### config.mk
export PLATFORM = asap7
export DESIGN_NAME = nios2_oci_dct_capture_flat
export DESIGN_NICKNAME = d
export VERILOG_FILES = /design/src/rtl/nios2_oci_dct_capture_pkg.sv /design/src/rtl/nios2_oci_dct_capture_if.sv /design/src/rtl/nios2_oci_dct_capture_fifo.sv /design/src/rtl/nios2_oci_dct_capture.sv /design/src/flat_wrapper.sv
export SDC_FILE = /design/constraint.sdc
export NUM_CORES = 1
export LEC_CHECK = 0
export BUFFER_PORTS_ARGS = -buffer_cell BUFx2_ASAP7_75t_R
export CORE_ASPECT_RATIO = 2
export CORE_UTILIZATION = 45
export CORNER = WC
export DETAILED_ROUTE_END_ITERATION = 8
export PLACE_DENSITY = 0.65
export SYNTH_ARGS = -nofsm -noshare
export SYNTH_HDL_FRONTEND = slang
export SYNTH_SLANG_ARGS = --single-unit
export TNS_END_PERCENT = 50
### constraint.sdc
# times in ps, capacitances in fF
create_clock -name clk -period 950 [get_ports clk]
set_input_delay 95 -clock clk [delete_from_list [all_inputs] [get_ports clk]]
set_output_delay 95 -clock clk [all_outputs]
set_load 1 [all_outputs]
### src/rtl/nios2_oci_dct_capture_pkg.sv
// rtl/nios2_oci_dct_capture_pkg.sv - shared types and width helpers for the DCT capture block
package nios2_oci_dct_capture_pkg;

   typedef enum logic [1:0] {
      ST_IDLE    = 2'd0,
      ST_CAPTURE = 2'd1,
      ST_DRAIN   = 2'd2,
      ST_DONE    = 2'd3
   } dct_state_t;

   // Width of a level counter that must represent 0..depth inclusive
   function automatic int lvl_w(input int depth);
      return $clog2(depth) + 1;
   endfunction

endpackage

### src/rtl/nios2_oci_dct_capture_if.sv
// rtl/nios2_oci_dct_capture_if.sv - valid/ready output stream carrying captured trace frames
interface nios2_oci_dct_capture_if #(
   parameter int DCT_W = 30,
   parameter int CNT_W = 4,
   parameter int SEQ_W = 8
);
   logic             out_valid;
   logic             out_ready;
   logic [DCT_W-1:0] out_data;
   logic [CNT_W-1:0] out_count;
   logic [SEQ_W-1:0] out_seq;

   modport master (output out_valid, out_data, out_count, out_seq, input out_ready);
   modport slave  (input out_valid, out_data, out_count, out_seq, output out_ready);
endinterface

### src/rtl/nios2_oci_dct_capture_fifo.sv
// rtl/nios2_oci_dct_capture_fifo.sv - synchronous FIFO with registered head, full/empty/level
module nios2_oci_dct_capture_fifo
   import nios2_oci_dct_capture_pkg::*;
#(
   parameter int WIDTH = 42,
   parameter int DEPTH = 16
) (
   input  logic                     clk,
   input  logic                     reset_n,
   input  logic                     push,
   input  logic                     pop,
   input  logic [WIDTH-1:0]         wdata,
   output logic [WIDTH-1:0]         head,
   output logic                     empty,
   output logic                     full,
   output logic [lvl_w(DEPTH)-1:0]  level
);
   localparam int AW = $clog2(DEPTH);
   localparam int LW = lvl_w(DEPTH);

   logic [WIDTH-1:0] mem [DEPTH];
   logic [AW-1:0]    wr_ptr;
   logic [AW-1:0]    rd_ptr;

   // Storage array; contents need no reset because the head is masked while empty
   always_ff @(posedge clk) begin
      if (push) mem[wr_ptr] <= wdata;
   end

   // Pointers and occupancy; caller only pushes when space exists or a pop frees a slot
   always_ff @(posedge clk or negedge reset_n) begin
      if (!reset_n) begin
         wr_ptr <= '0;
         rd_ptr <= '0;
         level  <= '0;
      end else begin
         if (push) wr_ptr <= wr_ptr + 1'b1;
         if (pop)  rd_ptr <= rd_ptr + 1'b1;
         level <= level + LW'(push) - LW'(pop);
      end
   end

   assign empty = (level == '0);
   assign full  = (level == LW'(DEPTH));
   assign head  = empty ? '0 : mem[rd_ptr];

endmodule

### src/rtl/nios2_oci_dct_capture.sv
// rtl/nios2_oci_dct_capture.sv - DCT trace capture: FSM, sequence tagging, overflow tracking
module nios2_oci_dct_capture
   import nios2_oci_dct_capture_pkg::*;
#(
   parameter int DCT_W = 30,
   parameter int CNT_W = 4,
   parameter int DEPTH = 16,
   parameter int SEQ_W = 8,
   parameter int OVF_W = 16
) (
   input  logic                     clk,
   input  logic                     reset_n,
   input  logic                     arm,
   input  logic                     dct_valid,
   input  logic [DCT_W-1:0]         dct_buffer,
   input  logic [CNT_W-1:0]         dct_count,
   input  logic                     test_ending,
   input  logic                     test_has_ended,
   nios2_oci_dct_capture_if.master  out_if,
   output logic [lvl_w(DEPTH)-1:0]  fill_level,
   output logic                     overflow,
   output logic [OVF_W-1:0]         overflow_cnt,
   output logic [1:0]               state,
   output logic                     done
);
   localparam int FW = DCT_W + CNT_W + SEQ_W;
   localparam int LW = lvl_w(DEPTH);

   dct_state_t       state_q;
   dct_state_t       state_d;
   logic [SEQ_W-1:0] seq_q;
   logic             accept_req;
   logic             push;
   logic             pop;
   logic             drop;
   logic             drained;
   logic             fifo_empty;
   logic             fifo_full;
   logic [FW-1:0]    head;

   // A full FIFO still takes a frame when the consumer frees a slot this same cycle
   assign pop        = out_if.out_valid && out_if.out_ready;
   assign accept_req = (state_q == ST_CAPTURE) && dct_valid && (dct_count != '0);
   assign push       = accept_req && (!fifo_full || pop);
   assign drop       = accept_req && fifo_full && !pop;
   assign drained    = fifo_empty || ((fill_level == LW'(1)) && pop);

   nios2_oci_dct_capture_fifo #(
      .WIDTH (FW),
      .DEPTH (DEPTH)
   ) u_fifo (
      .clk     (clk),
      .reset_n (reset_n),
      .push    (push),
      .pop     (pop),
      .wdata   ({dct_buffer, dct_count, seq_q}),
      .head    (head),
      .empty   (fifo_empty),
      .full    (fifo_full),
      .level   (fill_level)
   );

   assign out_if.out_valid = !fifo_empty && (state_q != ST_DONE);
   assign {out_if.out_data, out_if.out_count, out_if.out_seq} = head;
   assign state = state_q;

   // State register and registered done flag
   always_ff @(posedge clk or negedge reset_n) begin
      if (!reset_n) begin
         state_q <= ST_IDLE;
         done    <= 1'b0;
      end else begin
         state_q <= state_d;
         done    <= (state_d == ST_DONE);
      end
   end

   // Next-state: only the test_* handshake ends capture; arm merely starts it
   always_comb begin
      state_d = state_q;
      case (state_q)
         ST_IDLE: begin
            if (test_has_ended)               state_d = ST_DONE;
            else if (arm && !test_ending)     state_d = ST_CAPTURE;
         end
         ST_CAPTURE: begin
            if (test_ending || test_has_ended) state_d = ST_DRAIN;
         end
         ST_DRAIN: begin
            if (drained && test_has_ended)    state_d = ST_DONE;
         end
         default: state_d = ST_DONE;
      endcase
   end

   // Sequence tag advances only on frames that actually land in the FIFO
   always_ff @(posedge clk or negedge reset_n) begin
      if (!reset_n) seq_q <= '0;
      else if (push) seq_q <= seq_q + 1'b1;
   end

   // Sticky overflow flag and saturating drop counter
   always_ff @(posedge clk or negedge reset_n) begin
      if (!reset_n) begin
         overflow     <= 1'b0;
         overflow_cnt <= '0;
      end else if (drop) begin
         overflow <= 1'b1;
         if (overflow_cnt != '1) overflow_cnt <= overflow_cnt + 1'b1;
      end
   end

endmodule

### src/flat_wrapper.sv
// flat-port wrapper written by rule: the top's interface ports become plain ports
module nios2_oci_dct_capture_flat import nios2_oci_dct_capture_pkg::*;
#(
   parameter int DCT_W = 30,
   parameter int CNT_W = 4,
   parameter int DEPTH = 16,
   parameter int SEQ_W = 8,
   parameter int OVF_W = 16
)
  (clk, reset_n, arm, dct_valid, dct_buffer, dct_count, test_ending, test_has_ended, fill_level, overflow, overflow_cnt, state, done, out_if_out_valid, out_if_out_data, out_if_out_count, out_if_out_seq, out_if_out_ready);
  nios2_oci_dct_capture_if #(.DCT_W(DCT_W), .CNT_W(CNT_W), .SEQ_W(SEQ_W)) out_if_i ();
  input  logic clk;
  input  logic reset_n;
  input  logic arm;
  input  logic dct_valid;
  input  logic [DCT_W-1:0] dct_buffer;
  input  logic [CNT_W-1:0] dct_count;
  input  logic test_ending;
  input  logic test_has_ended;
  output logic [lvl_w(DEPTH)-1:0] fill_level;
  output logic overflow;
  output logic [OVF_W-1:0] overflow_cnt;
  output logic [1:0] state;
  output logic done;
  output wire logic [$bits(out_if_i.out_valid)-1:0] out_if_out_valid;
  output wire logic [$bits(out_if_i.out_data)-1:0] out_if_out_data;
  output wire logic [$bits(out_if_i.out_count)-1:0] out_if_out_count;
  output wire logic [$bits(out_if_i.out_seq)-1:0] out_if_out_seq;
  input wire logic [$bits(out_if_i.out_ready)-1:0] out_if_out_ready;
  assign out_if_out_valid = out_if_i.out_valid;
  assign out_if_out_data = out_if_i.out_data;
  assign out_if_out_count = out_if_i.out_count;
  assign out_if_out_seq = out_if_i.out_seq;
  assign out_if_i.out_ready = out_if_out_ready;
  nios2_oci_dct_capture #(.DCT_W(DCT_W), .CNT_W(CNT_W), .DEPTH(DEPTH), .SEQ_W(SEQ_W), .OVF_W(OVF_W)) u_core (.clk(clk), .reset_n(reset_n), .arm(arm), .dct_valid(dct_valid), .dct_buffer(dct_buffer), .dct_count(dct_count), .test_ending(test_ending), .test_has_ended(test_has_ended), .out_if(out_if_i), .fill_level(fill_level), .overflow(overflow), .overflow_cnt(overflow_cnt), .state(state), .done(done));
endmodule
### asap7_excerpts/config.mk
# Excerpt of asap7/config.mk
# A value set with ?= is a default, which the design's own settings replace.
export DONT_USE_CELLS          = *x1p*_ASAP7* *xp*_ASAP7*
export DONT_USE_CELLS          += SDF* ICG*
export PLACE_DENSITY ?= 0.60
export MIN_ROUTING_LAYER       ?= M2
export MIN_CLK_ROUTING_LAYER   ?= M4
export MAX_ROUTING_LAYER       ?= M7
### asap7_excerpts/tech.lef
# Excerpt of asap7/lef/asap7_tech_1x_201209.lef
LAYER M2
  TYPE ROUTING ;
  DIRECTION HORIZONTAL ;
  WIDTH 0.018 ;
  PITCH 0.045 0.036 ;
END M2
LAYER M3
  TYPE ROUTING ;
  DIRECTION VERTICAL ;
  PITCH 0.036 ;
  WIDTH 0.018 ;
END M3
LAYER M4
  TYPE ROUTING ;
  DIRECTION HORIZONTAL ;
  PITCH 0.048 ;
  WIDTH 0.024 ;
END M4
LAYER M5
  TYPE ROUTING ;
  DIRECTION VERTICAL ;
  PITCH 0.048 ;
  WIDTH 0.024 ;
END M5
LAYER M6
  TYPE ROUTING ;
  DIRECTION HORIZONTAL ;
  PITCH 0.064 ;
  WIDTH 0.032 ;
END M6
LAYER M7
  TYPE ROUTING ;
  DIRECTION VERTICAL ;
  PITCH 0.064 ;
  WIDTH 0.032 ;
  TYPE ROUTING ;
  DIRECTION VERTICAL ;
END M7
# Excerpt of asap7/lef/asap7sc7p5t_28_R_1x_220121a.lef
SITE asap7sc7p5t
  CLASS CORE ;
  SIZE 0.054 BY 0.270 ;
END asap7sc7p5t
### asap7_excerpts/setRC.tcl
# Excerpt of asap7/setRC.tcl
# kohm/um and fF/um, for estimates until the routed wires are extracted.
set_layer_rc -layer M2 -resistance 4.62311E-02 -capacitance 1.84542E-01
set_layer_rc -layer M3 -resistance 3.63251E-02 -capacitance 1.53955E-01
set_layer_rc -layer M4 -resistance 2.03083E-02 -capacitance 1.89434E-01
set_layer_rc -layer M5 -resistance 1.93005E-02 -capacitance 1.71593E-01
set_layer_rc -layer M6 -resistance 1.18619E-02 -capacitance 1.76146E-01
set_layer_rc -layer M7 -resistance 1.25311E-02 -capacitance 1.47030E-01
set_wire_rc -signal -resistance 3.23151E-02 -capacitance 1.73323E-01
set_wire_rc -clock -resistance 5.13971E-02 -capacitance 1.44549E-01
### asap7_excerpts/cells.lib
/* Excerpt of the cell library that the flow read, with its values unchanged. It holds, for a
   selection of cell families, the type with the most total area after synthesis of run 1. Some
   cells of the worst setup path after synthesis of run 1 are included. Delay tables are given for
   some arcs of that path, cut to the rows and columns near its slews and loads. The other tables
   are samples, cut to their first index points. All files have the units and conditions of the
   first. Other cells, attributes and tables are omitted. */
/* asap7/lib/NLDM/asap7sc7p5t_AO_RVT_SS_nldm_211120.lib.gz */
library (asap7sc7p5t_AO_RVT_SS_nldm_211120) {
  delay_model : table_lookup;
  capacitive_load_unit (1,ff);
  leakage_power_unit : "1pW";
  time_unit : "1ps";
  voltage_unit : "1V";
  nom_temperature : 100;
  nom_voltage : 0.63;
  operating_conditions (PVT_0P63V_100C) {
    process : 1;
    temperature : 100;
    voltage : 0.63;
  }
  cell (AO21x1_ASAP7_75t_R) {
    area : 0.08748;
    leakage_power () {
      value : 1595.57;
    }
    pin (Y) {
      direction : output;
      function : "(A1 * A2) + (B)";
      max_capacitance : 46.08;
    }
    pin (A1) {
      direction : input;
      capacitance : 0.514506;
      rise_capacitance : 0.514506;
      fall_capacitance : 0.50706;
    }
    pin (A2) {
      direction : input;
      capacitance : 0.528252;
      rise_capacitance : 0.528014;
      fall_capacitance : 0.528252;
    }
    pin (B) {
      direction : input;
      capacitance : 0.529141;
      rise_capacitance : 0.525341;
      fall_capacitance : 0.529141;
    }
  }
}
/* asap7/lib/NLDM/asap7sc7p5t_SEQ_RVT_SS_nldm_220123.lib */
library (asap7sc7p5t_SEQ_RVT_SS_nldm_220123) {
  lu_table_template (delay_template_7x7) {
    variable_1 : input_net_transition;
    variable_2 : total_output_net_capacitance;
  }
  power_lut_template (passive_power_template_7x1) {
    variable_1 : input_transition_time;
  }
  cell (DFFASRHQNx1_ASAP7_75t_R) {
    area : 0.37908;
    pin (QN) {
      direction : output;
      function : "IQN";
      max_capacitance : 46.08;
      timing () {
        related_pin : "CLK";
        timing_sense : non_unate;
        timing_type : rising_edge;
        cell_fall (delay_template_7x7) {
          index_1 ("5, 10, 20");
          index_2 ("2.88, 5.76, 11.52");
          values ( \
            "103.894, 124.444, 157.11", \
            "105.75, 126.286, 158.988", \
            "109.433, 129.978, 162.66" \
          );
        }
      }
    }
    pin (CLK) {
      direction : input;
      capacitance : 0.433982;
      rise_capacitance : 0.433982;
      fall_capacitance : 0.433396;
    }
    pin (D) {
      direction : input;
      capacitance : 0.527811;
      rise_capacitance : 0.527811;
      fall_capacitance : 0.521693;
    }
    pin (RESETN) {
      direction : input;
      capacitance : 0.704025;
      rise_capacitance : 0.704025;
      fall_capacitance : 0.701066;
    }
    pin (SETN) {
      direction : input;
      capacitance : 1.02641;
      rise_capacitance : 1.02641;
      fall_capacitance : 1.0259;
    }
    ff (IQN,IQNN) {
      clear : "!SETN";
      clocked_on : "CLK";
      next_state : "!D";
      preset : "!RESETN";
    }
  }
  cell (DFFHQNx1_ASAP7_75t_R) {
    area : 0.2916;
    leakage_power () {
      value : 3148.24;
    }
    pin (QN) {
      direction : output;
      function : "IQN";
      max_capacitance : 46.08;
    }
    pin (CLK) {
      direction : input;
      capacitance : 0.446638;
      rise_capacitance : 0.446567;
      fall_capacitance : 0.446638;
      internal_power () {
        when : "(!D * !QN)";
        fall_power (passive_power_template_7x1) {
          index_1 ("5, 10, 20");
          values ( \
            "0.451302, 0.449199, 0.445102" \
          );
        }
      }
    }
    pin (D) {
      direction : input;
      capacitance : 0.524726;
      rise_capacitance : 0.524726;
      fall_capacitance : 0.518657;
    }
    ff (IQN,IQNN) {
      clocked_on : "CLK";
      next_state : "!D";
    }
  }
}
/* asap7/lib/NLDM/asap7sc7p5t_SIMPLE_RVT_SS_nldm_211120.lib.gz */
library (asap7sc7p5t_SIMPLE_RVT_SS_nldm_211120) {
  lu_table_template (delay_template_7x7_x1) {
    variable_1 : input_net_transition;
    variable_2 : total_output_net_capacitance;
  }
  cell (AND2x2_ASAP7_75t_R) {
    area : 0.08748;
    pin (Y) {
      direction : output;
      function : "(A * B)";
      max_capacitance : 92.16;
      timing () {
        related_pin : "B";
        timing_sense : positive_unate;
        timing_type : combinational;
        cell_fall (delay_template_7x7_x1) {
          index_1 ("10, 20, 40");
          index_2 ("2.88, 5.76, 11.52");
          values ( \
            "34.8366, 42.7967, 57.3146", \
            "38.4094, 46.3877, 60.9097", \
            "45.5245, 53.4123, 67.8477" \
          );
        }
      }
    }
    pin (A) {
      direction : input;
      capacitance : 0.447496;
      rise_capacitance : 0.447496;
      fall_capacitance : 0.437154;
    }
    pin (B) {
      direction : input;
      capacitance : 0.490388;
      rise_capacitance : 0.489888;
      fall_capacitance : 0.490388;
    }
  }
  cell (NOR2x1_ASAP7_75t_R) {
    area : 0.08748;
    leakage_power () {
      value : 1352.53;
    }
    pin (Y) {
      direction : output;
      function : "(!A * !B)";
      max_capacitance : 46.08;
      timing () {
        related_pin : "B";
        timing_sense : negative_unate;
        timing_type : combinational;
        cell_fall (delay_template_7x7_x1) {
          index_1 ("40, 80");
          index_2 ("0.72, 1.44, 2.88");
          values ( \
            "20.5977, 25.8017, 33.9297", \
            "27.8939, 35.2207, 46.3748" \
          );
        }
      }
    }
    pin (A) {
      direction : input;
      capacitance : 0.940205;
      rise_capacitance : 0.913092;
      fall_capacitance : 0.940205;
    }
    pin (B) {
      direction : input;
      capacitance : 0.955654;
      rise_capacitance : 0.955654;
      fall_capacitance : 0.953931;
    }
  }
  cell (OR5x1_ASAP7_75t_R) {
    area : 0.11664;
    pin (Y) {
      direction : output;
      function : "(A) + (B) + (C) + (D) + (E)";
      max_capacitance : 46.08;
      timing () {
        related_pin : "E";
        timing_sense : positive_unate;
        timing_type : combinational;
        cell_fall (delay_template_7x7_x1) {
          index_1 ("10, 20");
          index_2 ("2.88, 5.76, 11.52");
          values ( \
            "90.0949, 108.141, 139.049", \
            "91.9709, 110.042, 140.961" \
          );
        }
      }
    }
    pin (A) {
      direction : input;
      capacitance : 0.483058;
      rise_capacitance : 0.483058;
      fall_capacitance : 0.480976;
    }
    pin (B) {
      direction : input;
      capacitance : 0.434739;
      rise_capacitance : 0.428503;
      fall_capacitance : 0.434739;
    }
    pin (C) {
      direction : input;
      capacitance : 0.433194;
      rise_capacitance : 0.425076;
      fall_capacitance : 0.433194;
    }
    pin (D) {
      direction : input;
      capacitance : 0.434474;
      rise_capacitance : 0.424912;
      fall_capacitance : 0.434474;
    }
    pin (E) {
      direction : input;
      capacitance : 0.47167;
      rise_capacitance : 0.461119;
      fall_capacitance : 0.47167;
    }
  }
}
After elaboration in Yosys (flattened, before gate mapping)
Memories as Yosys holds them, arrays and structs flattened.
Cells that the tools add are included.
{ "word_totals": {"wordCells": 51, "memories": 1, "input_bits": 41, "ff_bits": 41, "mem_bits_rw": 672} }
{ "op_classes": {"add_sub_neg": 6, "reduce_logical": 21, "muxes": 8, "n_eq_ne": 7} }
{ "mem_list": {"columns": ["name", "depth", "word_bits", "rd", "rd_ports_with_merged_regs", "wr", "line", "rtl"], "rows": [
  ["u_core.u_fifo.mem", 16, 42, 1, 0, 1, "nios2_oci_dct_capture_fifo.sv:21", "logic [WIDTH-1:0] mem [DEPTH];"]
]} }
{ "op_table": {"columns": ["op", "count"], "rows": [
  ["42-bit 2-to-1 mux", 1],
  ["16-bit by 1-bit adder with 16-bit output (second input constant)", 1],
  ["16-bit != test (second input constant)", 1],
  ["1-bit logical AND", 10],
  ["4-bit by 1-bit adder with 4-bit output (second input constant)", 2],
  ["8-bit by 1-bit adder with 8-bit output (second input constant)", 1],
  ["2-bit 2-to-1 mux", 4],
  ["2-bit case mux with 3 select lines", 1],
  ["5-bit by 1-bit adder with 5-bit output", 1],
  ["5-bit by 1-bit equality test with 1-bit output (second input constant)", 1],
  ["5-bit equality test (second input constant)", 1],
  ["5-bit logical NOT", 1],
  ["5-bit by 1-bit subtractor with 5-bit output", 1],
  ["2-bit equality test (second input constant)", 2],
  ["1-bit logical NOT", 4],
  ["4-bit nonzero test", 1],
  ["1-bit logical OR", 3],
  ["2-bit by 1-bit equality test with 1-bit output (second input constant)", 1],
  ["2-bit logical NOT", 1],
  ["1-bit 2-to-1 mux", 2],
  ["2-bit != test (second input constant)", 1],
  ["2-bit AND reduction", 1]
]} }

Logic depth before layout (Yosys ltp)
Gate-level depths: netlist of run 1.
{ "depth": {"depth_word": 10, "mapped_depth": 11, "depth_no_buf": 9} }

By module
Synthesis of run 1 repeated with hierarchy kept, for this count alone.
{ "unflattened": {"cells_unflattened": 3453, "hier_area_um2": 463.965} }
{ "modules_own_cells": {"columns": ["mod", "cells_per_inst", "area_each_um2", "instances", "seq_area_each_um2"], "rows": [
  ["nios2_oci_dct_capture_fifo", 3302, 441.847, 1, 200.883],
  ["nios2_oci_dct_capture", 151, 22.118, 1, 10.614]
]} }

Least setup slack after synthesis of run 1
Ideal clock, no wire load.
{ "synth_path": {"path_kind": "reg2reg", "startpoint": "reg u_core.state_q[0] (netlist: u_core.state[0])", "endpoint": "reg u_core.u_fifo.level[4]", "period_less_slack_ps": 616.9, "slack_ps": 333.1, "stages_incl_launch_ff": 11, "arrival_ps": 582.4, "path_cell_list": "DFFASRHQNx1 -> OA21x2 -> OR5x1 -> BUFx6f -> AND2x2 -> AOI21x1 -> NOR2x1 -> FAx1 -> NOR2x1 -> AO32x1 -> XNOR2x2"} }
{ "synth_between": {"elab_chain_len": 7, "word_cells_on_any_way": 10, "cone_classes": "add/sub (2); eq/ne (2); reduce/logical (6)"} }
{ "synth_lines": {"columns": ["element", "line", "rtl"], "rows": [
  ["start, declared", "nios2_oci_dct_capture.sv:29", "dct_state_t state_q;"],
  ["start signal, assigned", "nios2_oci_dct_capture.sv:73", "state_q <= state_d;"],
  ["2-bit != test", "nios2_oci_dct_capture.sv:63", "assign out_if.out_valid = !fifo_empty && (state_q != ST_DONE);"],
  ["1-bit logical AND", "nios2_oci_dct_capture.sv:63", null],
  ["1-bit logical AND", "nios2_oci_dct_capture.sv:42", "assign pop = out_if.out_valid && out_if.out_ready;"],
  ["1-bit logical OR", "nios2_oci_dct_capture.sv:44", "assign push = accept_req && (!fifo_full || pop);"],
  ["1-bit logical AND", "nios2_oci_dct_capture.sv:44", null],
  ["5-bit by 1-bit adder with 5-bit output", "nios2_oci_dct_capture_fifo.sv:39", "level <= level + LW'(push) - LW'(pop);"],
  ["5-bit by 1-bit subtractor with 5-bit output (*)", "nios2_oci_dct_capture_fifo.sv:39", null],
  ["end signal, assigned", "nios2_oci_dct_capture_fifo.sv:39", null],
  ["end, declared", "nios2_oci_dct_capture_fifo.sv:16", "output logic [lvl_w(DEPTH)-1:0] level"]
]} }
Mark *: on every way between the ends. The rest lies on a longest branch, timed or not.
A chain may end at the register's enable or synchronous reset.

Worst setup path after layout of run 1
{ "layout_path": {"startpoint": "reg u_core.u_fifo.rd_ptr[0]", "endpoint": "out out_if_out_data[11]"} }
{ "layout_between": {"elab_chain_len": 2} }
{ "layout_lines": {"columns": ["element", "line", "rtl"], "rows": [
  ["start, declared", "nios2_oci_dct_capture_fifo.sv:23", "logic [AW-1:0] rd_ptr;"],
  ["start signal, assigned", "nios2_oci_dct_capture_fifo.sv:38", "if (pop) rd_ptr <= rd_ptr + 1'b1;"],
  ["memory 16 x 42 bit", null, null],
  ["42-bit 2-to-1 mux", "nios2_oci_dct_capture_fifo.sv:45", "assign head = empty ? '0 : mem[rd_ptr];"],
  ["end, declared", "flat_wrapper.sv:26", "output wire logic [$bits(out_if_i.out_data)-1:0] out_if_out_data;"]
]} }
Every way passes these cells.

The excerpt's cells in the synthesized netlist of run 1
{ "synth_cell_usage": {"columns": ["cell_type", "count", "area_um2"], "rows": [
  ["DFFHQNx1", 672, 195.955],
  ["AO21x1", 585, 51.176],
  ["NOR2x1", 422, 36.917],
  ["AND2x2", 248, 21.695],
  ["DFFASRHQNx1", 41, 15.542],
  ["OR5x1", 7, 0.816],
  ["types not in the excerpt (26)", 1877, 163.529],
  ["total", 3852, 485.631]
]} }

Worst setup path after synthesis of run 1, arc by arc
Ideal clock, no wire load.
{ "synth_path_start": {"path_kind": "reg2reg", "launch_clk_at_ps": 0.0} }
{ "synth_arcs": {"columns": ["cell_type", "pins", "edge_in_out", "input_transition_ps", "fanout", "load_cap_fF", "cell_delay_ps", "out_arrival_ps"], "rows": [
  ["DFFASRHQNx1", "CLK to QN", "rise to fall", 0.0, 6, 4.02, 110.2, 110.2],
  ["OA21x2", "A2 to Y", "fall to fall", 70.8, 1, 0.47, 50.8, 161.0],
  ["OR5x1", "E to Y", "fall to fall", 14.9, 4, 3.05, 92.1, 253.0],
  ["BUFx6f", "A to Y", "fall to fall", 50.8, 10, 5.48, 41.6, 294.6],
  ["AND2x2", "B to Y", "fall to fall", 17.8, 6, 4.60, 42.4, 337.0],
  ["AOI21x1", "A2 to Y", "fall to rise", 30.7, 2, 1.81, 28.4, 365.4],
  ["NOR2x1", "B to Y", "rise to fall", 41.1, 1, 1.84, 28.3, 393.7],
  ["FAx1", "B to CON", "fall to rise", 42.5, 3, 2.19, 61.3, 455.0],
  ["NOR2x1", "A to Y", "rise to fall", 96.3, 1, 0.43, 32.4, 487.5],
  ["AO32x1", "A3 to Y", "fall to fall", 30.5, 1, 0.77, 51.5, 539.0],
  ["XNOR2x2", "B to Y", "fall to rise", 19.9, 1, 0.53, 43.4, 582.4]
]} }
{ "synth_capture": {"arrival_ps": 582.4, "required_time_ps": 915.5, "slack_ps": 333.1} }

==> results.rst, run 1 <==
.. list-table::
   :header-rows: 1

   * - Metric
     - Value
   * - Slew at the pin closest to its max-slew limit
     - around 320 ps
   * - Setup total negative slack
     - 0 ps
   * - CP required
     - about 860 ps
   * - Synthesis-stage register bit count
     - 713
   * - Status
     - complete, no violations
   * - Leak pwr
     - 6.36 uW
   * - Buffers added on ports
     - roughly 110
   * - Type of the worst min-delay path
     - input port to async pin
   * - Shortest period the worst path allows
     - 865 ps
   * - Number of DRC violations after detailed routing
     - 0
   * - Maximum number of buffers from clock root to sink
     - 3
   * - Portion of the post-synthesis area used by sequential elements
     - a little over two fifths
   * - Global-route wire length before repair
     - ~16000 um
   * - Total die area
     - ~1200 um2
   * - Area share of the largest cell type after synthesis
     - approximately 40%
   * - Vias in the first global route
     - 28228
   * - Worst Path Max Fanout
     - a little over 80
   * - Starting utilization of the core area
     - between 40% and 50%
   * - Total number of nets in the final design
     - roughly 3800
   * - Final-report setup violation count
     - 0
   * - Period Utilization, post-route
     - ~91%
   * - Endpoints failing hold
     - 0
   * - Total count of max-transition violations in the final report
     - 0
   * - YS warnings
     - 1
   * - Cell repeated most along the worst path
     - BUFx5_ASAP7_75t_R
   * - Placer's final routability congestion estimate
     - approximately 0.54
   * - Overall track demand over capacity in global routing
     - roughly a tenth
   * - Vert. Die Dim
     - 48.5 um
   * - Max IR drop VDD
     - around 1.8 mV
   * - Data arrival time of the worst path
     - slightly below 800 ps
   * - CTS root buf
     - BUFx16f_ASAP7_75t_R
   * - Number of vias per cell
     - roughly 7.7
   * - Mapped Avg Cell Area
     - roughly 0.13 um2
   * - FILL cells
     - 5343
   * - Design Area, Final
     - 504 um2
   * - Count of maximum capacitance violations
     - 0
   * - Share of async-settable or async-resettable flops after synthesis
     - approximately 5.8%
   * - Number of gates resized after CTS
     - 0
   * - Proportion of layout cells with a drive suffix above 1
     - 25.3%
   * - Via count
     - between 30000 and 40000
   * - Inserted Clock Buffers
     - 37
   * - Wire length after detailed routing
     - between 10000 and 15000 um
   * - Register-to-Register Setup Slack
     - 189 ps
   * - Ranking of synthesized cells by area
     - DFFHQNx1_ASAP7_75t_R 40%, AO21x1_ASAP7_75t_R 11%, NOR2x1_ASAP7_75t_R 7.6%
   * - Residual overflow from global routing
     - 0
   * - Achievable Freq
     - between 1000 and 1500 MHz
   * - Number of buffers inserted by post-CTS setup repair
     - 0
   * - Clock sink count
     - between 700 and 800
   * - Top_reg_cell synth
     - DFFHQNx1_ASAP7_75t_R
   * - Largest net degree at the start of global routing
     - 93
   * - Total core area
     - 1070 um2
   * - Biggest area consumer among synthesized cells
     - DFFHQNx1_ASAP7_75t_R
   * - First-iteration detailed-routing DRC count
     - between 700 and 800
   * - Total power per unit cell area
     - 4130 nW/um2
   * - RSZ-0062 raised after global routing
     - false
   * - Reg clk slew, reported paths
     - roughly 24 ps
   * - Start-to-end type of the worst setup path
     - flop to primary output
   * - Number of I/O pins
     - about 110
   * - Mapped cell area
     - about 490 um2
   * - Most frequent cell after synthesis
     - DFFHQNx1_ASAP7_75t_R
   * - Setup crit start kind
     - flop
   * - X dimension of the die
     - ~25 um
   * - Rel. slew slack
     - 1.27%
   * - Number of standard cells after synthesis
     - 3852
   * - Ordered list of cells on the worst path
     - BUFx5 -> BUFx5 -> NAND2x1 -> OA211x2 -> OR3x1 -> OA21x2 -> AO32x1 -> BUFx2
   * - Slowest Stage Delay on Critical Path
     - around 140 ps
   * - Total half-perimeter wirelength after legalization and detailed placement
     - ~6500 um
   * - Worst hold margin
     - roughly 28 ps
   * - Count of antenna-violating nets left after detailed routing
     - 0
   * - Distinct cell type count after synthesis
     - 32
   * - Number of antenna repair diodes
     - 0
   * - TritonCTS clock tree
     - done
   * - Worst path slowest cell
     - BUFx5_ASAP7_75t_R
   * - CTS HTree Levels
     - 2
   * - CP endpoint kind
     - primary output
   * - Synthesis-to-layout area growth
     - 3.79%
   * - Commonest cells post-synth
     - 672 x DFFHQNx1_ASAP7_75t_R, 585 x AO21x1_ASAP7_75t_R, 422 x NOR2x1_ASAP7_75t_R
   * - Placed cell area
     - around 480 um2
   * - Wire length per cell
     - 2.65 um
   * - First drt pass iteration count
     - 4
   * - Later-pin clock latency in the skew report
     - between 100 and 150 ps
   * - Worst Clk Skew
     - approximately 12 ps
   * - Cell Rows
     - roughly 170
   * - Length in cells of the worst reg-to-reg path
     - 6
-- cell type report --
cell class | count | area, um2 | area share [%]
Clock buffer | 57 | 19.4 | 3.85
Clock inverter | 9 | 1.39 | 0.275
Inverter | 341 | 15.0 | 2.99
Multi-Input combinational cell | 2424 | 230 | 45.6
Sequential cell | 713 | 211 | 42.0
Tap cell | 342 | 9.97 | 1.98
Tie cell | 41 | 1.79 | 0.356
Timing Repair Buffer | 177 | 14.8 | 2.94
-- critical path, delay by kind of cell (launching register included) --
| kind | cells | cell delay (ps) |
|---|---|---|
| compound gates | 3 | 146 |
| buf+inv | 3 | 261 |
| flops | 1 | 98 |
| simple gates | 2 | 74 |
-- per-stage QoR --
stage / std cells / power [uW] / worst slack [ps] / util [%]
after floorplan: 3892 / 1390 / 333 / -
after global placement: 4036 / 1500 / 211 / 45.2
after detailed placement: 4036 / 1500 / 197 / 45.2
after CTS: 4104 / 2090 / 96.1 / 47.1
after global routing: 4104 / 2140 / 75.4 / 47.1
final: 4104 / 2080 / 84.5 / 47.1
-- power breakdown --
part	internal, uW	switching (uW)
Combinational	361	394
Sequential	699	10.1
Clock	363	247
-- state kept, by name, summed over array words and instances, names as in the netlist --
signal,cells
u_core.overflow_cnt,16
u_core.overflow,1
u_core.done,1
u_core.u_fifo.mem,672
u_core.u_fifo.wr_ptr,4
u_core.u_fifo.rd_ptr,4
u_core.seq_q,8
u_core.state,2
u_core.u_fifo.level,5
-- path summary, 6_finish.rpt --
check / start / end
hold / removal: reset_n / u_core.overflow_cnt[2]$_DFFE_PN0P_
min in group clk: test_ending / u_core.state[1]$_DFF_PN0_
max in group asynchronous: reset_n / u_core.seq_q[6]$_DFFE_PN0P_
hold reg to reg: u_core.u_fifo.mem[11][1]$_DFFE_PP_ / u_core.u_fifo.mem[11][1]$_DFFE_PP_
setup reg to reg: u_core.state[1]$_DFF_PN0_ / u_core.u_fifo.mem[7][21]$_DFFE_PP_
setup / recovery: u_core.u_fifo.rd_ptr[0]$_DFFE_PN0P_ / out_if_out_data[11]
-- placed cells by master, fill, tap and decap left out, types with 4 or more instances in the layout --
cell | Yosys | routed
AND2x2_ASAP7_75t_R | 248 | 248
AND3x1_ASAP7_75t_R | 10 | 10
AND4x1_ASAP7_75t_R | 9 | 9
AND5x1_ASAP7_75t_R | 11 | 11
AO21x1_ASAP7_75t_R | 585 | 585
AO21x2_ASAP7_75t_R | 6 | 6
AO32x1_ASAP7_75t_R | 44 | 44
AOI21x1_ASAP7_75t_R | 67 | 67
BUFx10_ASAP7_75t_R | 0 | 5
BUFx16f_ASAP7_75t_R | 0 | 5
BUFx2_ASAP7_75t_R | 320 | 132
BUFx24_ASAP7_75t_R | 0 | 36
BUFx3_ASAP7_75t_R | 31 | 16
BUFx4f_ASAP7_75t_R | 6 | 5
BUFx5_ASAP7_75t_R | 0 | 27
BUFx6f_ASAP7_75t_R | 16 | 7
DFFASRHQNx1_ASAP7_75t_R | 41 | 41
DFFHQNx1_ASAP7_75t_R | 672 | 672
INVx1_ASAP7_75t_R | 339 | 336
INVx3_ASAP7_75t_R | 0 | 5
NAND2x1_ASAP7_75t_R | 374 | 374
NOR2x1_ASAP7_75t_R | 422 | 422
OA211x2_ASAP7_75t_R | 297 | 297
OA21x2_ASAP7_75t_R | 115 | 115
OAI21x1_ASAP7_75t_R | 43 | 43
OR2x2_ASAP7_75t_R | 6 | 6
OR3x1_ASAP7_75t_R | 138 | 138
OR4x1_ASAP7_75t_R | 10 | 10
OR5x1_ASAP7_75t_R | 7 | 7
TIEHIx1_ASAP7_75t_R | 1 | 41
XNOR2x2_ASAP7_75t_R | 24 | 24
XOR2x2_ASAP7_75t_R | 4 | 4
-- repair_timing --
| action | 4_1_cts | 5_1_grt |
|---|---|---|
| setup endpoints to repair | 0 | 0 |
| endpoints found under the hold margin | 13 | 0 |
| hold buffers | 2 | 0 |
-- metal layers --
metal  vias up  track usage [%]  routed length, um
M1       12377                -                  -
M2       17883             23.6               4180
M3        1388             23.3               5740
M4         109             1.58                772
M5           0             1.53                181
M6           0                0                  0
M7           -                0                  0
-- cell families (layout without fill, tap and decap cells) --
logic type | Yosys count | after routing | share of synthesized area, %
and+or+nand+nor | 1238 | 1238 | 22.5
AOI/OAI and AO/OA | 1157 | 1157 | 23.9
buffers and inverters | 714 | 584 | 9.06
DFF | 713 | 713 | 43.6
xor gates and xnor gates | 28 | 28 | 0.925
adders and majority gates | 1 | 1 | 0.0420
other | 1 | 41 | 0.00901
No activity file was read; power rests on OpenSTA's default activity.
==> inputs of run 2 (changes only) <==
--- a/config.mk
+++ b/config.mk
@@ -9,6 +9,7 @@
 export CORE_ASPECT_RATIO = 2
 export CORE_UTILIZATION = 45
 export CORNER = WC
+export CTS_BUF_LIST = BUFx2_ASAP7_75t_R BUFx4_ASAP7_75t_R BUFx8_ASAP7_75t_R
 export DETAILED_ROUTE_END_ITERATION = 8
 export PLACE_DENSITY = 0.65
 export SYNTH_ARGS = -nofsm -noshare
==> results.rst, run 2 (synthesis results as in run 1) <==
.. list-table::
   :header-rows: 1

   * - Metric
     - Value
   * - Final-report setup violation count
     - 0 (unchanged)
   * - Achievable Freq
     - 1130 MHz (was 1160 MHz)
   * - Largest net degree at the start of global routing
     - 93 (unchanged)
   * - Worst Path Max Fanout
     - 83 (unchanged)
   * - Number of vias per cell
     - 7.65 (was 7.74)
   * - Period Utilization, post-route
     - 92.9% (was 91.1%)
   * - Starting utilization of the core area
     - 45.4% (unchanged)
   * - Setup crit start kind
     - flop (unchanged)
   * - Leak pwr
     - 6.27 uW (was 6.36 uW)
   * - Total number of nets in the final design
     - 3821 (was 3777)
   * - Slowest Stage Delay on Critical Path
     - 138 ps (was 135 ps)
   * - Ordered list of cells on the worst path
     - BUFx5 -> BUFx5 -> NAND2x1 -> OA211x2 -> OR3x1 -> OA21x2 -> AO32x1 -> BUFx2 (unchanged)
   * - Placed cell area
     - 483 um2 (unchanged)
   * - Setup total negative slack
     - 0 ps (unchanged)
   * - TritonCTS clock tree
     - done (unchanged)
   * - Synthesis-to-layout area growth
     - 3.64% (was 3.79%)
   * - Endpoints failing hold
     - 0 (unchanged)
   * - CTS HTree Levels
     - 3 (was 2)
   * - Wire length on M2
     - 4140 um (was 4180 um)
   * - Buffers added on ports
     - 108 (unchanged)
   * - Clock sink count
     - 713 (unchanged)
   * - First drt pass iteration count
     - 4 (unchanged)
   * - Later-pin clock latency in the skew report
     - 139 ps (was 119 ps)
   * - Residual overflow from global routing
     - 0 (unchanged)
   * - Design Area, Final
     - 503 um2 (was 504 um2)
   * - Count of maximum capacitance violations
     - 0 (unchanged)
   * - Cell Rows
     - 171 (unchanged)
   * - Total die area
     - 1220 um2 (unchanged)
   * - Type of the worst min-delay path
     - input port to flop (was input port to async pin)
   * - Cell repeated most along the worst path
     - BUFx5_ASAP7_75t_R (unchanged)
   * - Start-to-end type of the worst setup path
     - flop to primary output (unchanged)
   * - Reg clk slew, reported paths
     - 24 ps (about the same)
   * - Total buffers and inverters traversed by the critical path
     - 3 (unchanged)
   * - Via count
     - 31981 (was 31757)
   * - Maximum number of buffers from clock root to sink
     - 3 (unchanged)
   * - Max FFs per register
     - 672 (unchanged)
   * - Inserted Clock Buffers
     - 80 (was 37)
   * - Number of gates resized after CTS
     - 0 (unchanged)
   * - FILL cells
     - 5425 (was 5343)
   * - Wire length per cell
     - 2.62 um (was 2.65 um)
   * - Vias in the first global route
     - 28742 (was 28228)
   * - Area taken by flip-flops and latches
     - 211 um2 (unchanged)
   * - Global-route wire length before repair
     - 16300 um (was 16100 um)
   * - Placer's final routability congestion estimate
     - 0.544 (unchanged)
   * - Total power per unit cell area
     - 4000 nW/um2 (was 4130 nW/um2)
   * - Total core area
     - 1070 um2 (unchanged)
   * - Shortest period the worst path allows
     - 883 ps (was 865 ps)
   * - CTS root buf
     - BUFx8_ASAP7_75t_R (was BUFx16f_ASAP7_75t_R)
   * - M3 WL
     - 5760 um (was 5740 um)
   * - Rel. slew slack
     - 5.09% (was 1.27%)
   * - Biggest register
     - u_core.u_fifo.mem (unchanged)
   * - Data arrival time of the worst path
     - 788 ps (was 770 ps)
   * - Overall track demand over capacity in global routing
     - 10.6% (was 10.4%)
   * - Slew at the pin closest to its max-slew limit
     - 304 ps (was 316 ps)
   * - CP endpoint kind
     - primary output (unchanged)
   * - Vert. Die Dim
     - 48.5 um (unchanged)
   * - Number of antenna repair diodes
     - 0 (unchanged)
   * - Area taken by multi-input logic gates
     - 230 um2 (unchanged)
   * - Length of routed M4 wiring
     - 852 um (was 772 um)
   * - Biggest registers after layout
     - u_core.u_fifo.mem: 672 flops, u_core.overflow_cnt: 16 flops, u_core.seq_q: 8 flops (unchanged)
   * - Worst Clk Skew
     - 12.3 ps (was 12.1 ps)
   * - Number of I/O pins
     - 109 (unchanged)
   * - First-iteration detailed-routing DRC count
     - 770 (was 761)
   * - Worst path slowest cell
     - BUFx5_ASAP7_75t_R (unchanged)
   * - X dimension of the die
     - 25.2 um (unchanged)
   * - Status
     - complete, no violations (unchanged)
   * - RSZ-0062 raised after global routing
     - false (unchanged)
   * - Kind of cell with the highest combined delay on the critical path
     - buffers and inverters (unchanged)
   * - Total count of max-transition violations in the final report
     - 0 (unchanged)
   * - CP required
     - 855 ps (about the same)
   * - Proportion of layout cells with a drive suffix above 1
     - 26.8% (was 25.3%)
   * - Count of antenna-violating nets left after detailed routing
     - 0 (unchanged)
   * - Wire length after detailed routing
     - 11000 um (was 10900 um)
   * - Most common library cell in the layout ignoring fill and taps
     - DFFHQNx1_ASAP7_75t_R (unchanged)
   * - Leading cell types in the layout, fill and taps excluded
     - 672 x DFFHQNx1_ASAP7_75t_R, 585 x AO21x1_ASAP7_75t_R, 422 x NOR2x1_ASAP7_75t_R (unchanged)
   * - Total half-perimeter wirelength after legalization and detailed placement
     - 6460 um (unchanged)
   * - Number of DRC violations after detailed routing
     - 0 (unchanged)
   * - Max IR drop VDD
     - 1.88 mV (was 1.83 mV)
[run 2: cell types whose count changed in the layout (fill, tap and decap cells not counted), sizes merged]
cell | before | now
BUF | 234 | 308
INV | 348 | 353
CKINVDC | 2 | 0
[run 2: path summary, 6_finish.rpt]
path / startpoint / end / slack [ps] / cells after the start
max: u_core.u_fifo.rd_ptr[0]$_DFFE_PN0P_ / out_if_out_data[11] / 67 / 8
min: test_ending / u_core.state[1]$_DFF_PN0_ / 18 / 4
max reg2reg: u_core.state[1]$_DFF_PN0_ / u_core.u_fifo.mem[7][11]$_DFFE_PP_ / 183 / 6
min reg2reg: u_core.u_fifo.mem[11][1]$_DFFE_PP_ / u_core.u_fifo.mem[11][1]$_DFFE_PP_ / 77 / 1
max in group asynchronous: reset_n / u_core.seq_q[2]$_DFFE_PN0P_ / 836 / 4
min in group asynchronous: reset_n / u_core.overflow_cnt[2]$_DFFE_PN0P_ / 33 / 4
[run 2: routing by layer]
metal	global-route usage, %	vias to the layer above
M1	-	12498
M4	1.99	160
M7	0	-
M3	23.4	1433
M5	2.08	2
M2	23.4	17888
M6	0	0
[run 2: through the flow]
stage | power, uW | hold slack, ps | instances | utilization (%) | setup WS, ps
after floorplan | 1390 | 66.8 | 3892 | - | 333
after global placement | 1500 | 75.9 | 4036 | 45.2 | 211
after detailed placement | 1500 | 76.9 | 4036 | 45.2 | 197
after CTS | 2020 | 6.23 | 4181 | 47.1 | 77.3
after global routing | 2080 | 4.85 | 4181 | 47.1 | 48.2
final | 2010 | 17.9 | 4181 | 47.1 | 67.1
[run 2: final cells by class]
cell class	count	area share (%)
timing repair buffer	178	2.96
tie	41	0.356
multi-input combinational	2424	45.7
clock buffer	130	3.83
sequential	713	42.0
inverter	341	2.99
clock inverter	12	0.151
tap	342	1.98
[run 2: worst register-to-register path, stage delays in order (launching register included)]
cell and delay (ps):
DFFASRHQNx1_ASAP7_75t_R 127, OA21x2_ASAP7_75t_R 51, OR5x1_ASAP7_75t_R 152, NAND2x1_ASAP7_75t_R 118, OR5x2_ASAP7_75t_R 142, BUFx5_ASAP7_75t_R 97
AO21x1_ASAP7_75t_R 56
[run 2: repair_timing]
action                                 4_1_cts  5_1_grt
setup buffers                                0        0
setup endpoints to repair                    0        0
endpoints found under the hold margin       13        0
hold buffers                                 3        0
[run 2: report_power, final]
part / internal, uW / total (uW) / leakage (uW) / switching (uW)
Sequential: 699 / 712 / 2.18 / 10.1
Combinational: 362 / 758 / 3.74 / 393
Clock: 296 / 541 / 0.359 / 245
==> inputs of run 3 (changes only) <==
--- a/config.mk
+++ b/config.mk
@@ -6,12 +6,12 @@
 export NUM_CORES = 1
 export LEC_CHECK = 0
 export BUFFER_PORTS_ARGS = -buffer_cell BUFx2_ASAP7_75t_R
-export CORE_ASPECT_RATIO = 2
 export CORE_UTILIZATION = 45
 export CORNER = WC
 export CTS_BUF_LIST = BUFx2_ASAP7_75t_R BUFx4_ASAP7_75t_R BUFx8_ASAP7_75t_R
 export DETAILED_ROUTE_END_ITERATION = 8
 export PLACE_DENSITY = 0.65
+export RECOVER_POWER = 25
 export SYNTH_ARGS = -nofsm -noshare
 export SYNTH_HDL_FRONTEND = slang
 export SYNTH_SLANG_ARGS = --single-unit
==> constraint.sdc (replaced) <==
# times in ps, capacitances in fF
create_clock -name clk -period 950 [get_ports clk]
set_input_delay 47.5 -clock clk [delete_from_list [all_inputs] [get_ports clk]]
set_output_delay 47.5 -clock clk [all_outputs]
set_load 1 [all_outputs]
==> results.rst, run 3 (synthesis results as in run 1) <==
.. list-table::
   :header-rows: 1

   * - Metric
     - Value
   * - Via count
     - 33139 (was 31981)
   * - CTS root buf
     - BUFx8_ASAP7_75t_R (unchanged)
   * - Final-report setup violation count
     - 0 (unchanged)
   * - Worst Clk Skew
     - 8.79 ps (was 12.3 ps)
   * - Endpoints failing hold
     - 0 (unchanged)
   * - Number of gates resized after CTS
     - 0 (unchanged)
   * - Wire length per cell
     - 2.54 um (was 2.62 um)
   * - Vert. Die Dim
     - 34.9 um (was 48.5 um)
   * - CTS HTree Levels
     - 3 (unchanged)
   * - Total core area
     - 1070 um2 (about the same)
   * - FILL cells
     - 5575 (was 5425)
   * - Wire length after detailed routing
     - 10800 um (was 11000 um)
   * - Total count of max-transition violations in the final report
     - 318 (was 0)
   * - Fraction of power consumed by combinational cells
     - 36.8% (was 37.7%)
   * - Number of buffers inserted by post-CTS setup repair
     - 0 (unchanged)
   * - First-iteration detailed-routing DRC count
     - 669 (was 770)
   * - Area taken by multi-input logic gates
     - 230 um2 (unchanged)
   * - Min-Delay Startpoint
     - dct_buffer[26] (was test_ending)
   * - Buffers added on ports
     - 108 (unchanged)
   * - Placer's final routability congestion estimate
     - 0.540 (was 0.544)
   * - Biggest register
     - u_core.u_fifo.mem (unchanged)
   * - Reg clk slew, reported paths
     - 23 ps (was 24 ps)
   * - Area taken by flip-flops and latches
     - 211 um2 (unchanged)
   * - Max IR drop VDD
     - 2.80 mV (was 1.88 mV)
   * - Synthesis-to-layout area growth
     - 5.39% (was 3.64%)
   * - Most common library cell in the layout ignoring fill and taps
     - DFFHQNx1_ASAP7_75t_R (unchanged)
   * - Ordered list of cells on the worst path
     - BUFx6f -> BUFx2 -> NAND2x1 -> OA211x2 -> OR3x1 -> AO32x1 -> BUFx2 (was BUFx5 -> BUFx5 -> NAND2x1 -> OA211x2 -> OR3x1 -> OA21x2 -> AO32x1 -> BUFx2)
   * - Largest net degree at the start of global routing
     - 102 (was 93)
   * - Inserted Clock Buffers
     - 89 (was 80)
   * - Type of the worst min-delay path
     - input port to flop (unchanged)
   * - Post-route core utilization
     - 47.8% (was 47.1%)
   * - Residual overflow from global routing
     - 0 (unchanged)
   * - Proportion of layout cells with a drive suffix above 1
     - 28.9% (was 26.8%)
   * - Slowest Stage Delay on Critical Path
     - 153 ps (was 138 ps)
   * - Total number of nets in the final design
     - 3928 (was 3821)
   * - Worst path slowest cell
     - BUFx2_ASAP7_75t_R (was BUFx5_ASAP7_75t_R)
   * - Rel. slew slack
     - -92.2% (was 5.09%)
   * - Period Utilization, post-route
     - 89.9% (was 92.9%)
   * - First drt pass iteration count
     - 4 (unchanged)
   * - Total power per unit cell area
     - 4030 nW/um2 (was 4000 nW/um2)
   * - X dimension of the die
     - 34.9 um (was 25.2 um)
   * - Leading cell types in the layout, fill and taps excluded
     - 672 x DFFHQNx1_ASAP7_75t_R, 585 x AO21x1_ASAP7_75t_R, 422 x NOR2x1_ASAP7_75t_R (unchanged)
   * - Launching instance or port of the critical path
     - u_core.u_fifo.rd_ptr[0]$_DFFE_PN0P_ (unchanged)
   * - Shortest period the worst path allows
     - 854 ps (was 883 ps)
   * - Setup total negative slack
     - 0 ps (unchanged)
   * - Achievable Freq
     - 1170 MHz (was 1130 MHz)
   * - Max FFs per register
     - 672 (unchanged)
   * - Biggest registers after layout
     - u_core.u_fifo.mem: 672 flops, u_core.overflow_cnt: 16 flops, u_core.seq_q: 8 flops (unchanged)
   * - Slew at the pin closest to its max-slew limit
     - 615 ps (was 304 ps)
   * - Sw Ratio
     - 31.6% (was 32.2%)
   * - RSZ-0062 raised after global routing
     - false (unchanged)
   * - Number of hold-repair buffers added at the cts stage
     - 99 (was 3)
   * - Start-to-end type of the worst setup path
     - flop to primary output (unchanged)
   * - Maximum number of buffers from clock root to sink
     - 3 (unchanged)
   * - Clock sink count
     - 713 (unchanged)
   * - CP endpoint kind
     - primary output (unchanged)
   * - Data arrival time of the worst path
     - 807 ps (was 788 ps)
   * - Later-pin clock latency in the skew report
     - 136 ps (was 139 ps)
   * - Setup crit start kind
     - flop (unchanged)
   * - Launch instance of the worst register-to-register path
     - u_core.state[0]$_DFF_PN0_ (was u_core.state[1]$_DFF_PN0_)
   * - Sequential group share of total power
     - 34.5% (was 35.4%)
   * - Count of maximum capacitance violations
     - 0 (unchanged)
   * - Total internal power
     - 1400 uW (was 1360 uW)
   * - Worst Path Max Fanout
     - 80 (was 83)
   * - Starting utilization of the core area
     - 45.3% (was 45.4%)
   * - Count of antenna-violating nets left after detailed routing
     - 0 (unchanged)
   * - Part of the power in the clock network
     - 28.7% (was 26.9%)
   * - Cell repeated most along the worst path
     - BUFx2_ASAP7_75t_R (was BUFx5_ASAP7_75t_R)
   * - Number of DRC violations after detailed routing
     - 0 (unchanged)
   * - Vias in the first global route
     - 28661 (was 28742)
   * - Total half-perimeter wirelength after legalization and detailed placement
     - 5880 um (was 6460 um)
   * - Status
     - finished, violations left (was complete, no violations)
   * - Violations in the final reports
     - max-slew violations
   * - Final setup margin
     - 95.8 ps (was 67.1 ps)
   * - Setup Slack @ Placement
     - 256 ps (was 197 ps)
   * - Number of antenna repair diodes
     - 0 (unchanged)
   * - Overall track demand over capacity in global routing
     - 10.5% (was 10.6%)
   * - Global-route wire length before repair
     - 16200 um (was 16300 um)
   * - Number of I/O pins
     - 109 (unchanged)
   * - Cell Rows
     - 121 (was 171)
   * - Leak pwr
     - 6.39 uW (was 6.27 uW)
   * - Total die area
     - 1210 um2 (was 1220 um2)
   * - CP required
     - 903 ps (was 855 ps)
   * - Power spent charging and discharging nets
     - 653 uW (was 648 uW)
   * - Number of vias per cell
     - 7.78 (was 7.65)
   * - TritonCTS clock tree
     - done (unchanged)
-- run 3: changes by cell type in the layout (fill, tap and decap cells not counted) --
cell and delta:
INVx2_ASAP7_75t_R -2, INVx1_ASAP7_75t_R +2, INVx4_ASAP7_75t_R -1, INVx6_ASAP7_75t_R +2, BUFx4_ASAP7_75t_R +2, BUFx2_ASAP7_75t_R +116
BUFx6f_ASAP7_75t_R -2, BUFx8_ASAP7_75t_R +14, BUFx3_ASAP7_75t_R -7, INVx3_ASAP7_75t_R +3, BUFx5_ASAP7_75t_R -8
-- run 3: layout make-up --
class	instances	area share, %
Tie cell	41	0.350
Inverter	341	2.93
Sequential cell	713	41.3
Tap cell	303	1.73
Multi-Input combinational cell	2424	45.0
Timing Repair Buffer	276	4.19
Clock inverter	16	0.219
Clock buffer	147	4.30
-- run 3: critical path: cells and delay by family, from the launching register on --
family | cells | cell delay, ps
DFF | 1 | 143
AOI/OAI and AO/OA | 2 | 108
and+or+nand+nor | 2 | 78
buffers and inverters | 3 | 275
-- run 3: layer usage --
metal	GRT usage [%]	wire, um
M3	20.7	5090
M6	0	0
M7	0	0
M2	27.0	4590
M5	1.63	201
M4	1.83	959
-- run 3: worst paths after layout --
| kind | endpoint | slack [ps] | cells after the start |
|---|---|---|---|
| worst min-delay path | u_core.u_fifo.mem[7][38]$_DFFE_PP_ | 9 | 4 |
| worst min register to register | u_core.u_fifo.mem[11][0]$_DFFE_PP_ | 76 | 1 |
| worst max-delay path | out_if_out_data[2] | 96 | 7 |
| worst max register to register | u_core.u_fifo.mem[4][15]$_DFFE_PP_ | 109 | 7 |
| max in group asynchronous | u_core.seq_q[7]$_DFFE_PN0P_ | 847 | 5 |
| min in group asynchronous | u_core.done$_DFF_PN0_ | 18 | 5 |
-- run 3: power groups by stage --
stage,Clock (uW),Sequential (uW),Combinational (uW)
floorplan,0,730,659
global placement,0,735,754
detailed placement,0,735,753
CTS,597,713,761
global route,623,713,795
finish,593,712,758
-- run 3: through the flow --
| step | instance area, um2 | std cells | hold slack (ps) | total power (uW) |
|---|---|---|---|---|
| 4_1_cts | 512 | 4258 | 0.00767 | 2070 |
| 6_report | 512 | 4261 | 8.99 | 2060 |
| 3_5_place_dp | 482 | 3996 | 66.8 | 1490 |
| 3_3_place_gp | 482 | 3996 | 66.5 | 1490 |
| 5_1_grt | 512 | 4261 | 0.445 | 2130 |
| 2_1_floorplan | 487 | 3892 | 19.3 | 1390 |
